File: config.mk
export PLATFORM = ihp-sg13g2
export DESIGN_NAME = msg_frame_rd
export DESIGN_NICKNAME = d
export VERILOG_FILES = /design/src/rtl/msg_frame_rd.sv
export SDC_FILE = /design/constraint.sdc
export NUM_CORES = 1
export LEC_CHECK = 0
export BUFFER_PORTS_ARGS = -buffer_cell sg13g2_buf_2
export CORE_MARGIN = 20
export CORE_UTILIZATION = 50
export DETAILED_ROUTE_END_ITERATION = 8
export PLACE_DENSITY = 0.83
export SYNTH_ARGS = -nofsm -noshare
export SYNTH_HDL_FRONTEND = slang
export SYNTH_SLANG_ARGS = --single-unit
File: constraint.sdc
create_clock -name OPB_CLK -period 1.3 [get_ports OPB_CLK]
set_input_delay 0.13 -clock OPB_CLK [delete_from_list [all_inputs] [get_ports OPB_CLK]]
set_output_delay 0.13 -clock OPB_CLK [all_outputs]
set_load 0.05 [all_outputs]
File: src/rtl/msg_frame_rd.sv
// Byte-stream frame parser: pulls bytes from an RX FIFO, decodes write/read/burst-write
// frames and issues single-cycle OPB strobes; errors are pulsed, latched and counted.
module msg_frame_rd #(
  parameter int unsigned ADDR_BYTES     = 4,
  parameter int unsigned DATA_BYTES     = 4,
  parameter int unsigned TIMEOUT_PULSES = 200,
  parameter bit          CHK_EN         = 1'b0
) (
  input  logic        OPB_CLK,
  input  logic        OPB_RST,
  input  logic        PULSE_2KHZ,
  output logic        RX_FIFO_RD,
  input  logic [7:0]  RX_FIFO_DATA,
  input  logic        RX_FIFO_EMPTY,
  output logic [31:0] OPB_ADDR,
  output logic [31:0] OPB_DO,
  output logic        OPB_WE,
  output logic        OPB_RE,
  output logic        error_flag,
  output logic [2:0]  error_code,
  output logic [7:0]  error_cnt
);

  localparam int unsigned TW    = $clog2(TIMEOUT_PULSES + 1);
  localparam logic [1:0]  ALast = 2'(ADDR_BYTES - 1);
  localparam logic [1:0]  DLast = 2'(DATA_BYTES - 1);

  typedef enum logic [2:0] {StHunt, StLen, StAddr, StData, StChk, StTail} state_e;
  typedef enum logic [1:0] {KWrite, KRead, KBurst} kind_e;

  state_e        state_q, state_d;
  kind_e         kind_q, kind_d;
  logic [1:0]    idx_q, idx_d;
  logic [7:0]    words_q, words_d;
  logic [31:0]   addr_q, addr_d;
  logic [31:0]   data_q, data_d;
  logic [7:0]    chk_q, chk_d;
  logic [TW-1:0] tmo_q, tmo_d;
  logic          pulse_q;
  logic          rd_q, rd_d;
  logic          vld_q;
  logic [31:0]   oaddr_q, oaddr_d;
  logic [31:0]   odo_q, odo_d;
  logic          we_q, we_d;
  logic          re_q, re_d;
  logic          eflag_q, eflag_d;
  logic [2:0]    ecode_q, ecode_d;
  logic [7:0]    ecnt_q, ecnt_d;

  logic          rise;
  logic          err;
  logic [2:0]    err_code;
  logic [7:0]    tail_exp;
  logic [7:0]    rx;
  logic [31:0]   data_nxt;

  assign rise     = PULSE_2KHZ & ~pulse_q;
  assign rx       = RX_FIFO_DATA;
  assign data_nxt = {data_q[23:0], rx};
  assign tail_exp = (kind_q == KRead) ? 8'hA4 : 8'hA5;

  always_comb begin
    state_d  = state_q;
    kind_d   = kind_q;
    idx_d    = idx_q;
    words_d  = words_q;
    addr_d   = addr_q;
    data_d   = data_q;
    chk_d    = chk_q;
    tmo_d    = tmo_q;
    oaddr_d  = oaddr_q;
    odo_d    = odo_q;
    we_d     = 1'b0;
    re_d     = 1'b0;
    eflag_d  = 1'b0;
    ecode_d  = ecode_q;
    ecnt_d   = ecnt_q;
    err      = 1'b0;
    err_code = 3'd0;
    // A new read is only issued once the previous byte has been sampled.
    rd_d     = ~RX_FIFO_EMPTY & ~rd_q;

    if (vld_q) begin
      tmo_d = '0;
      chk_d = chk_q ^ rx;
      unique case (state_q)
        StHunt: begin
          chk_d  = rx;
          idx_d  = 2'd0;
          addr_d = '0;
          data_d = '0;
          if (rx == 8'h5A) begin
            kind_d  = KWrite;
            state_d = StAddr;
          end else if (rx == 8'h5B) begin
            kind_d  = KRead;
            state_d = StAddr;
          end else if (rx == 8'h5C) begin
            kind_d  = KBurst;
            state_d = StLen;
          end
        end
        StLen: begin
          if (rx == 8'h00) begin
            err      = 1'b1;
            err_code = 3'd4;
          end else begin
            words_d = rx;
            state_d = StAddr;
          end
        end
        StAddr: begin
          addr_d = {addr_q[23:0], rx};
          idx_d  = idx_q + 2'd1;
          if (idx_q == ALast) begin
            idx_d   = 2'd0;
            state_d = StData;
          end
        end
        StData: begin
          data_d = data_nxt;
          idx_d  = idx_q + 2'd1;
          if (idx_q == DLast) begin
            idx_d = 2'd0;
            if (kind_q == KBurst) begin
              // Burst words are written as they complete; the address walks upward.
              we_d    = 1'b1;
              oaddr_d = addr_q;
              odo_d   = data_nxt;
              addr_d  = addr_q + 32'(DATA_BYTES);
              data_d  = '0;
              words_d = words_q - 8'd1;
              if (words_q == 8'd1) state_d = CHK_EN ? StChk : StTail;
            end else begin
              state_d = CHK_EN ? StChk : StTail;
            end
          end
        end
        StChk: begin
          if (rx != chk_q) begin
            err      = 1'b1;
            err_code = 3'd3;
          end else begin
            state_d = StTail;
          end
        end
        StTail: begin
          if (rx != tail_exp) begin
            err      = 1'b1;
            err_code = 3'd1;
          end else begin
            state_d = StHunt;
            if (kind_q == KWrite) begin
              we_d    = 1'b1;
              oaddr_d = addr_q;
              odo_d   = data_q;
            end else if (kind_q == KRead) begin
              re_d    = 1'b1;
              oaddr_d = addr_q;
            end
          end
        end
        default: state_d = StHunt;
      endcase
    end else if (state_q != StHunt && rise) begin
      if (tmo_q == TW'(TIMEOUT_PULSES - 1)) begin
        err      = 1'b1;
        err_code = 3'd2;
      end else begin
        tmo_d = tmo_q + TW'(1);
      end
    end

    if (err) begin
      eflag_d = 1'b1;
      ecode_d = err_code;
      ecnt_d  = (ecnt_q == 8'hFF) ? ecnt_q : ecnt_q + 8'd1;
      state_d = StHunt;
    end
    if (state_d == StHunt) tmo_d = '0;
  end

  always_ff @(posedge OPB_CLK) begin
    if (OPB_RST) begin
      state_q <= StHunt;
      kind_q  <= KWrite;
      idx_q   <= 2'd0;
      words_q <= 8'd0;
      addr_q  <= '0;
      data_q  <= '0;
      chk_q   <= 8'd0;
      tmo_q   <= '0;
      pulse_q <= 1'b0;
      rd_q    <= 1'b0;
      vld_q   <= 1'b0;
      oaddr_q <= '0;
      odo_q   <= '0;
      we_q    <= 1'b0;
      re_q    <= 1'b0;
      eflag_q <= 1'b0;
      ecode_q <= 3'd0;
      ecnt_q  <= 8'd0;
    end else begin
      state_q <= state_d;
      kind_q  <= kind_d;
      idx_q   <= idx_d;
      words_q <= words_d;
      addr_q  <= addr_d;
      data_q  <= data_d;
      chk_q   <= chk_d;
      tmo_q   <= tmo_d;
      pulse_q <= PULSE_2KHZ;
      rd_q    <= rd_d;
      vld_q   <= rd_q;
      oaddr_q <= oaddr_d;
      odo_q   <= odo_d;
      we_q    <= we_d;
      re_q    <= re_d;
      eflag_q <= eflag_d;
      ecode_q <= ecode_d;
      ecnt_q  <= ecnt_d;
    end
  end

  assign RX_FIFO_RD = rd_q;
  assign OPB_ADDR   = oaddr_q;
  assign OPB_DO     = odo_q;
  assign OPB_WE     = we_q;
  assign OPB_RE     = re_q;
  assign error_flag = eflag_q;
  assign error_code = ecode_q;
  assign error_cnt  = ecnt_q;

endmodule

==> flow_summary_export.csv, run 1 <==
group,metric,value,unit
critical_path,critical_path_startpoint_category,"flip-flop",
finish,drive_gt1_share,27.2,%
critical_path,cp-end-kind,"flip-flop",
clock_network,cts_root_buf,"buf_8",
die,floorplan.initialDensity,51.1,%
logic_synthesis,netlist_top_cells_area,"dfrbpq_1 48%, nand2_1 5.1%, nor2_1 4.3%, mux2_1 4.1%, a22oi_1 3.9%",
die,pin_count,91,
critical_path,crit_type,"flip-flop to flip-flop",
critical_path,reg2reg_from,"addr_q[6]$_SDFFE_PP0P_",
die,die_x,229,um
sta,timing.clock.skew,0.0119,ns
logic_synthesis,synth_cell_type_count,37,
critical_path,crit_buf_inv,2,
logic_synthesis,syn_area,17800,um^2
die,placementRows,49,
placement,post_place_instance_area,21100,um^2
die,tapcell.inserted,0,
critical_path,kind_of_cell_adding_the_most_delay_to_the_critical_path,"simple AND/OR/NAND/NOR gates",
critical_path,critPathSlowestCell,"dfrbpq_1",
finish,commonest_non_fill_non_tap_cell_in_the_layout,"tiehi",
global_route,gr-usage-all-layers,9.57,%
critical_path,crit_fanout,4,
global_route,grt_pass1_vias,9078,
clock_network,cts-buffers-inserted,49,
finish,commonest_cells_after_routing_fill_and_taps_aside,"176 x tiehi, 171 x dfrbpq_1, 158 x buf_1",
run_status,violated_checks,"max-fanout violations, negative setup slack",
die,dieArea,52300,um^2
route,route.detailed.wl_per_inst,26.2,um
route,routedLengthmetal2,21.0,mm
sta,grt_setup_unrepaired,"true",
clock_network,clock_sinks,176,
global_route,maximum_number_of_pins_on_one_net_before_global_route_repair,17,
critical_path,setup.reg_to_reg.worst_slack,-0.1,ns
route,metal3_length,16.9,mm
placement,place_hpwl,28.0,mm
route,drt_iter0_drc,712,
global_route,gr-total-overflow,0,
route,wl,41.0,mm
critical_path,reg_to_reg_end,"addr_q[14]$_SDFFE_PP0P_",
critical_path,worstPathRequired,1.55,ns
power,irDropWorstVdd,9060,uV
global_route,grt_pass1_wl,59.5,mm
finish,num_antenna_cells,0,
placement,numPortBuffers,90,
route,metal4_length,3.06,mm
finish,layout-area-overhead-vs-synth,34.6,%
logic_synthesis,synth_warnings,1,
clock_network,clock_latency,0.38,ns
run_status,status,"complete, but fails checks",
route,maxUsedRoutingLayer,"Metal5",
sta,postLayoutSetupSlackWorst,-0.0965,ns
critical_path,timing.critical_path.arrival,1.65,ns
sta,drv_fanout,1,
sta,setup_viol,30,
sta,tightestPinTransition,0.268,ns
logic_synthesis,netlist.area_leader.share,48.4,%
sta,timing.final.max_slew_violations,0,
critical_path,number_of_cells_on_the_critical_path,8,
logic_synthesis,synthCells,1075,
clock_network,cts_tree,"done",
critical_path,crit_path_cell_trace,"nand3_1 > buf_1 > buf_8 > nor4_2 > nand4_1 > o21ai_1 > a22oi_1 > nor2_1",
worst_hold_path,hold_path.class,"input pin to flip-flop",
logic_synthesis,synth-seq-area-share,48.4,%
route,dr_total_vias,9469,
finish,post-route-cell-area,24000,um^2
placement,pre_cts_ws,-0.206,ns
sta,timing.fmax,716,MHz
route,post_drt_via_cell_ratio,6.04,
sta,finalCritPeriodShare,107,%
critical_path,critical_path.max_stage_delay,0.19,ns
finish,final_util,68.8,%
clock_network,cts-htree-levels,5,
logic_synthesis,synth.avg_cell_area,16.6,um^2
critical_path,worstSetupStartpoint,"addr_q[6]$_SDFFE_PP0P_",
logic_synthesis,ys_ff_latch,176,
power,power-per-cell-area,559,nW/um^2
global_route,grt_antenna_before_repair,0,
logic_synthesis,synthDominantAreaCellType,"dfrbpq_1",
sta,final.min_clock_period,1.40,ns
finish,final_net_count,1566,
placement,place.gp.congestion,0.490,
sta,max_slew_margin,89.3,%
sta,finalHoldViolations,0,
route,remaining_drc_errors,0,
logic_synthesis,synthFlopType,"dfrbpq_1",
die,core_area,34900,um^2
power,cellLeakagePower,883,nW
critical_path,ff2ff_path_depth,8,
route,ant_nets,0,
critical_path,worstSetupEndpoint,"addr_q[14]$_SDFFE_PP0P_",
route,drt-pass1-iter-count,5,
job,drv_cap,0,
clock_network,clock_tree.buffer_depth,3,
sta,final_tns_setup,-1.24,ns
die,die_height,229,um
clock_network,clkTransAtPathRegs,0.03,ns
[flip-flops by register name, indices dropped and copies added, names as in the netlist]
| signal | flops |
|---|---|
| idx_q | 2 |
| OPB_DO | 32 |
| data_q | 32 |
| chk_q | 8 |
| words_q | 8 |
| pulse_q | 1 |
| vld_q | 1 |
| error_flag | 1 |
| kind_q | 2 |
| error_cnt | 8 |
| OPB_RE | 1 |
| OPB_WE | 1 |
| OPB_ADDR | 32 |
| tmo_q | 8 |
| RX_FIFO_RD | 1 |
| addr_q | 32 |
| error_code | 3 |
| state_q | 3 |
[through the flow]
step	hold WS, ns	std cells	total power [W]
floorplan	0.188	1250	0.00771
global placement	0.248	1466	0.00784
detailed placement	0.248	1466	0.00785
CTS	0.0533	1542	0.0133
global route	0.0618	1568	0.0137
finish	0.0702	1568	0.0134
[routing by layer]
| metal | vias up | global-route usage (%) |
|---|---|---|
| Metal5 | - | 0 |
| Metal1 | 4643 | - |
| Metal3 | 495 | 14.3 |
| Metal2 | 4323 | 24.7 |
| Metal4 | 8 | 0.481 |
[synth_stat cells, types with 4 or more instances]
master and count:
nor4_1 14, a21oi_2 5, nor2_2 60, inv_1 16, buf_1 48, a21o_1 22, a221oi_1 5, a22oi_1 64
nand3_1 26, nor4_2 4, or3_1 4, nor2b_1 13, dfrbpq_1 176, buf_8 12, nand2b_1 17, buf_2 39
and2_1 15, o21ai_1 57, nand4_1 18, nand2_1 125, xor2_1 9, nor2_1 105, nor3_1 22, xnor2_1 17
buf_4 7, nor3_2 35, or2_1 7, nand3b_1 6, and4_1 10, mux2_1 40, and3_1 6, a21oi_1 66
[repair_timing]
action                                 4_1_cts  5_1_grt
pin swaps                                   17      113
hold buffers                                 5        0
setup buffers                                6       29
setup endpoints to repair                   75      144
endpoints found under the hold margin        3        0
gates resized for setup                     21      122
gates cloned                                 0        0
[worst min-delay path, stage by stage]
cell,delay (ns)
buf_2,0.11
nand2_1,0.06
xnor2_1,0.08
nor2_1,0.03
[report_power, final]
group / switching, W / internal [W]
Combinational: 0.000324 / 0.000178
Sequential: 0.0000121 / 0.00736
Clock: 0.00183 / 0.00369
[logic make-up after synthesis]
group,count (synthesis),share of synthesized area [%]
buffers and inverters,124,6.89
flip-flops,176,48.4
AND/OR/NAND/NOR,489,25.9
multiplexers,40,4.08
XOR/XNOR,26,2.12
AO/OA/AOI/OAI,219,12.6
other,1,0.0408
[area by class of cell]
| cell class | instances | area [um^2] |
|---|---|---|
| inverter | 17 | 94.3 |
| timing repair buffer | 360 | 4080 |
| fill | 1499 | 10900 |
| tie | 176 | 1280 |
| sequential | 176 | 8630 |
| multi-input combinational | 774 | 8300 |
| clock inverter | 16 | 87.1 |
| clock buffer | 49 | 1500 |
[worst min-delay path by stage]
stage | slack (ns) | cells past startpoint | start | to
global route | 0.06 | 4 | RX_FIFO_DATA[2] | chk_q[2]$_SDFFE_PP0P_
floorplan | 0.19 | 1 | RX_FIFO_EMPTY | RX_FIFO_RD$_SDFF_PP0_
detailed placement | 0.25 | 2 | RX_FIFO_EMPTY | RX_FIFO_RD$_SDFF_PP0_
global placement | 0.25 | 2 | RX_FIFO_EMPTY | RX_FIFO_RD$_SDFF_PP0_
finish | 0.07 | 4 | RX_FIFO_DATA[2] | chk_q[2]$_SDFFE_PP0P_
CTS | 0.05 | 4 | RX_FIFO_DATA[2] | chk_q[2]$_SDFFE_PP0P_
Power figures use the tool's default switching activity.
==> run 2: changes to the inputs <==
Settings changed: ABC_AREA from default to 1, PLACE_DENSITY 0.83 to 0.84, SETUP_SLACK_MARGIN from default to 0.05.
==> flow_summary_export.csv, run 2 <==
group,metric,value,unit
route,ant_nets,0,
finish,layout.cells.non_filler,1614,
sta,timing.fmax,426,MHz
route,post_drt_via_cell_ratio,6.34,
die,placementRows,46,
power,internal_power_component,0.0113,W
power,irDropWorstVdd,14400,uV
placement,post_place_instance_area,20300,um^2
logic_synthesis,largest_family_of_logic_cells_by_synthesized_area,"compound AO/OA/AOI/OAI gates",
route,drt-pass1-iter-count,5,
logic_synthesis,synthCells,1016,
finish,commonest_non_fill_non_tap_cell_in_the_layout,"buf_1",
power,power_dissipated_by_switching_net_loads,0.00237,W
logic_synthesis,netlist.area_leader.share,54.0,%
run_status,violated_checks,"max-fanout violations, negative setup slack",
run_status,status,"complete, but fails checks",
sta,final.min_clock_period,2.35,ns
clock_network,clock_sinks,176,
worst_hold_path,hold_path.class,"input pin to flip-flop",
route,dr_total_vias,10229,
logic_synthesis,yosys.cell_count.top_type,"dfrbpq_1",
placement,numPortBuffers,90,
global_route,gr-usage-all-layers,10.3,%
sta,finalCritPeriodShare,180,%
die,core_area,31000,um^2
power,power.share.switching,17.3,%
sta,drv_fanout,1,
clock_network,cts-htree-levels,5,
critical_path,cp-end-kind,"flip-flop",
finish,num_antenna_cells,0,
placement,post-place-cells,1499,
sta,timing.final.max_slew_violations,0,
logic_synthesis,synth.avg_cell_area,15.7,um^2
critical_path,crit_type,"flip-flop to flip-flop",
clock_network,cts-buffers-inserted,49,
logic_synthesis,netlist_top_cells_area,"dfrbpq_1 54%, a21oi_1 6.9%, o21ai_1 6.1%, inv_1 4.3%, nor2_1 4.3%",
logic_synthesis,multiplexer_fraction_of_the_synthesized_cell_area,2.73,%
power,cellLeakagePower,675,nW
global_route,grt_antenna_before_repair,0,
die,die_height,219,um
sta,setup_viol,146,
critical_path,timing.critical_path.arrival,2.59,ns
logic_synthesis,syn_area,16000,um^2
finish,final_net_count,1612,
die,pin_count,91,
critical_path,worstPathRequired,1.55,ns
clock_network,cts_tree,"done",
logic_synthesis,synth_cell_type_count,30,
clock_network,clock_tree.buffer_depth,3,
global_route,gr-total-overflow,0,
die,tapcell.inserted,0,
route,drt_iter0_drc,801,
finish,layout-area-overhead-vs-synth,48.5,%
clock_network,clock_latency,0.37,ns
logic_synthesis,synth-seq-area-share,54.0,%
route,route.detailed.wl_per_inst,28.8,um
finish,drive_gt1_share,24.8,%
logic_synthesis,ys_ff_latch,176,
logic_synthesis,synth_top_cells_by_count,"176 x dfrbpq_1, 127 x inv_1, 121 x a21oi_1, 107 x o21ai_1, 95 x nor2_1",
finish,post-route-cell-area,23700,um^2
logic_synthesis,synth_xor_area_share,0.909,%
route,wl,46.5,mm
sta,final_tns_setup,-42.28,ns
clock_network,cts_root_buf,"buf_8",
sta,tightestPinTransition,0.230,ns
sta,postLayoutSetupSlackWorst,-1.05,ns
power,power.share.clock,40.7,%
placement,place.gp.congestion,0.507,
power,power-per-cell-area,578,nW/um^2
route,remaining_drc_errors,0,
die,floorplan.initialDensity,51.6,%
die,dieArea,47800,um^2
placement,place_hpwl,27.3,mm
power,comb_power_share,4.9,%
power,seq_power_share,54.4,%
logic_synthesis,synthFlopType,"dfrbpq_1",
global_route,maximum_number_of_pins_on_one_net_before_global_route_repair,17,
sta,max_slew_margin,90.8,%
logic_synthesis,synth-compound-area-share,18.7,%
logic_synthesis,synth_warnings,1,
job,drv_cap,0,
critical_path,critical_path_startpoint_category,"flip-flop",
finish,final_util,76.6,%
die,die_x,219,um
logic_synthesis,synth-simple-area-share,15.4,%
global_route,grt_pass1_wl,59.2,mm
logic_synthesis,synthDominantAreaCellType,"dfrbpq_1",
sta,timing.clock.skew,0.00679,ns
critical_path,crit_fanout,3,
finish,commonest_cells_after_routing_fill_and_taps_aside,"238 x buf_1, 176 x tiehi, 164 x dfrbpq_1",
global_route,grt_pass1_vias,9155,
sta,finalHoldViolations,0,
sta,grt_setup_unrepaired,"true",
clock_network,clkTransAtPathRegs,0.03,ns
==> run 2: repair_timing <==
action,CTS,global route
pin swaps,27,52
resized for setup,73,139
setup buffers,40,31
endpoints found under the hold margin,2,0
endpoints found under the setup margin,154,160
hold buffers,2,0
==> run 2: critical path, cell delays in order, from the launching register on <==
cell      delay [ns]
dfrbpq_2        0.20
nand2_2         0.07
nor3_2          0.12
nand4_1         0.18
nor3_2          0.15
nand4_1         0.25
nor3_2          0.13
nand4_1         0.19
nor3_2          0.12
nand4_1         0.12
buf_2           0.13
buf_8           0.08
inv_4           0.03
nand3_1         0.16
nor2_2          0.13
o21ai_1         0.08
a21oi_1         0.07
==> run 2: cell type report <==
| type | count | area, um^2 |
|---|---|---|
| sequential | 176 | 8640 |
| multi-input combinational | 632 | 6580 |
| fill | 1124 | 7260 |
| tie | 176 | 1280 |
| clock buffer | 49 | 1500 |
| timing repair buffer | 433 | 4790 |
| inverter | 132 | 827 |
| clock inverter | 16 | 87.1 |
==> run 2: worst paths after layout <==
path | start | slack, ns | depth (start not counted) | to
setup / recovery | addr_q[3]$_SDFFE_PP0P_ | -1.05 | 16 | addr_q[29]$_SDFFE_PP0P_
hold / removal | OPB_RST | 0.03 | 3 | state_q[1]$_SDFF_PP0_
setup reg to reg | addr_q[3]$_SDFFE_PP0P_ | -1.05 | 16 | addr_q[29]$_SDFFE_PP0P_
hold reg to reg | RX_FIFO_RD$_SDFF_PP0_ | 0.26 | 1 | RX_FIFO_RD$_SDFF_PP0_
==> run 2: routing by layer <==
metal | part of all wire (%) | routed length (um) | track usage, %
Metal2 | 50 | 23300 | 26.8
Metal3 | 39 | 18100 | 15.3
Metal4 | 11 | 4980 | 0.543
Metal5 | 0.26 | 121 | 0
==> run 2: cells by family after synthesis <==
kind of cell           after synthesis
AND/OR/NAND/NOR                    295
flip-flops                         176
other                                1
multiplexers                        24
AO/OA/AOI/OAI                      303
XOR/XNOR                            10
buffers and inverters              207
==> run 2: power by group through the flow <==
stage          Clock (W)  Combinational, W  Sequential, W
2_1_floorplan          0          0.000333        0.00753
3_3_place_gp           0          0.000513        0.00752
3_5_place_dp           0          0.000531        0.00752
4_1_cts          0.00552          0.000564        0.00746
5_1_grt          0.00584          0.000723        0.00746
6_report         0.00558          0.000675        0.00746
==> run 2: through the flow <==
stage                     setup slack [ns]  total power, W  hold WS (ns)
after global placement              -0.566         0.00803         0.249
after global routing                 -1.16          0.0140        0.0136
after detailed placement            -0.647         0.00805         0.250
final                                -1.05          0.0137        0.0328
after floorplan                     -0.711         0.00786         0.188
after CTS                           -0.675          0.0135        0.0111
==> run 3: changes to the inputs <==
Settings changed: CELL_PAD_IN_SITES_DETAIL_PLACEMENT from default to 0, CELL_PAD_IN_SITES_GLOBAL_PLACEMENT from default to 1, CORE_UTILIZATION 50 to 42, PLACE_DENSITY 0.84 to 0.87.
==> flow_summary_export.csv, run 3 (synthesis results as in run 2) <==
group,metric,value,unit
power,power-per-cell-area,552,nW/um^2
clock_network,clock_latency,0.38,ns
power,cellLeakagePower,955,nW
route,route.detailed.wl_per_inst,23.9,um
route,ant_nets,0,
power,seq_power_share,54.6,%
sta,final.min_clock_period,2.19,ns
global_route,maximum_number_of_pins_on_one_net_before_global_route_repair,17,
global_route,grt_pass1_wl,60.9,mm
placement,pre_cts_ws,-0.643,ns
die,die_x,235,um
die,die_height,235,um
sta,drv_fanout,1,
route,drt-pass1-iter-count,5,
finish,final_util,67.3,%
sta,tightestPinTransition,0.221,ns
clock_network,clkTransAtPathRegs,0.03,ns
critical_path,crit_fanout,3,
clock_network,cts-htree-levels,5,
global_route,grt_antenna_before_repair,0,
route,post_drt_via_cell_ratio,5.50,
clock_network,clock_sinks,176,
finish,commonest_non_fill_non_tap_cell_in_the_layout,"buf_1",
route,wl,40.1,mm
clock_network,clock_tree.buffer_depth,3,
die,core_area,36700,um^2
critical_path,crit_type,"flip-flop to flip-flop",
route,metal4_length,1.77,mm
global_route,grt_pass1_vias,9293,
route,metal3_length,17.0,mm
power,internal_power_component,0.0114,W
die,pin_count,91,
sta,finalHoldViolations,0,
clock_network,cts_root_buf,"buf_8",
power,irDropWorstVdd,21500,uV
sta,setup_viol,151,
power,power.share.switching,16.8,%
sta,grt_setup_unrepaired,"true",
finish,drive_gt1_share,25.8,%
die,tapcell.inserted,0,
die,floorplan.initialDensity,43.5,%
route,drt_iter0_drc,546,
clock_network,cts-buffers-inserted,49,
finish,commonest_cells_after_routing_fill_and_taps_aside,"262 x buf_1, 176 x tiehi, 164 x dfrbpq_1",
critical_path,critical_path_startpoint_category,"flip-flop",
sta,final_tns_setup,-33.79,ns
placement,numPortBuffers,90,
die,placementRows,50,
critical_path,timing.critical_path.arrival,2.43,ns
placement,place_hpwl,27.2,mm
finish,layout-area-overhead-vs-synth,54.9,%
route,routedLengthmetal2,21.3,mm
route,remaining_drc_errors,0,
sta,max_slew_margin,91.2,%
critical_path,cp-end-kind,"flip-flop",
run_status,status,"complete, but fails checks",
global_route,gr-usage-all-layers,9.37,%
critical_path,worstSetupStartpoint,"addr_q[3]$_SDFFE_PP0P_",
critical_path,worstPathRequired,1.54,ns
global_route,gr-total-overflow,0,
sta,timing.clock.skew,0.00864,ns
power,power.share.clock,40.5,%
worst_hold_path,hp-start,"RX_FIFO_DATA[1]",
critical_path,reg2reg_from,"addr_q[3]$_SDFFE_PP0P_",
clock_network,cts_tree,"done",
job,drv_cap,0,
finish,final_net_count,1674,
die,dieArea,55200,um^2
route,dr_total_vias,9215,
sta,timing.final.max_slew_violations,0,
finish,num_antenna_cells,0,
power,power_dissipated_by_switching_net_loads,0.00229,W
sta,timing.fmax,457,MHz
sta,postLayoutSetupSlackWorst,-0.890,ns
sta,finalCritPeriodShare,168,%
placement,place.gp.congestion,0.502,
run_status,violated_checks,"max-fanout violations, negative setup slack",
power,comb_power_share,4.9,%
finish,fillers,1732,
worst_hold_path,hold_path.class,"input pin to flip-flop",
## run 3: cell count changes in the layout (fill, tap and decap cells not counted), moves of 3 or more
cell and change:
buf_16 +9, nand2_2 +3, buf_2 +14, nand2_1 -3, buf_1 +24, nor2_1 +7, nor2_2 -7, buf_8 +16
## run 3: worst paths after layout
kind,endpoint,slack (ns),cells past startpoint
max,addr_q[27]$_SDFFE_PP0P_,-0.89,15
min,data_q[1]$_SDFFE_PP0P_,0.06,4
max reg2reg,addr_q[27]$_SDFFE_PP0P_,-0.89,15
min reg2reg,OPB_DO[31]$_SDFFE_PP0P_,0.29,2
## run 3: metrics by stage
stage | power, W | cells | hold slack, ns | area [um^2]
after floorplan | 0.00786 | 1191 | 0.188 | 17800
after global placement | 0.00805 | 1509 | 0.249 | 20400
after detailed placement | 0.00806 | 1510 | 0.256 | 20400
after CTS | 0.0136 | 1690 | 0.0537 | 24200
after global routing | 0.0140 | 1676 | 0.0632 | 24700
final | 0.0137 | 1676 | 0.0625 | 24700
## run 3: worst max-delay path, stage by stage (launching register included)
cell and delay (ns):
dfrbpq_2 0.19, nand2_2 0.07, nor3_2 0.11, nand4_1 0.24, nor3_2 0.17, nand4_1 0.19
nor3_2 0.13, nand4_1 0.16, nor3_2 0.11, nand4_1 0.11, buf_2 0.12, inv_1 0.05
nand3_1 0.13, nand2_1 0.06, nand3_1 0.10, a21oi_1 0.11
## run 3: per-layer routing
metal	share of wire, %	global-route usage, %	vias up
Metal3	42	14.3	314
Metal2	53	24.0	4127
Metal5	0.10	0	-
Metal1	-	-	4768
Metal4	4.4	0.342	6
## run 3: area by class of cell
type / count / area, um^2 / share of cell area [%]
clock inverters: 16 / 87.1 / 0.352
tie cells: 176 / 1280 / 5.16
flip-flops and latches: 176 / 8640 / 34.9
repair buffers: 495 / 5860 / 23.7
inverters: 132 / 822 / 3.32
clock buffers: 49 / 1500 / 6.08
multi-input cells: 632 / 6540 / 26.4
## run 3: what timing repair did
item	in CTS	in global routing
hold buffers	2	0
endpoints found under the hold margin	2	0
setup buffers	139	38
pin swaps	64	56
gates resized for setup	174	95
setup endpoints to repair	148	158
## run 3: power by group through the flow
stage | Clock [W] | Sequential (W) | Combinational, W
5_1_grt | 0.00584 | 0.00746 | 0.000731
4_1_cts | 0.00559 | 0.00745 | 0.000595
3_3_place_gp | 0 | 0.00752 | 0.000534
3_5_place_dp | 0 | 0.00752 | 0.000545
2_1_floorplan | 0 | 0.00753 | 0.000333
6_report | 0.00554 | 0.00746 | 0.000666
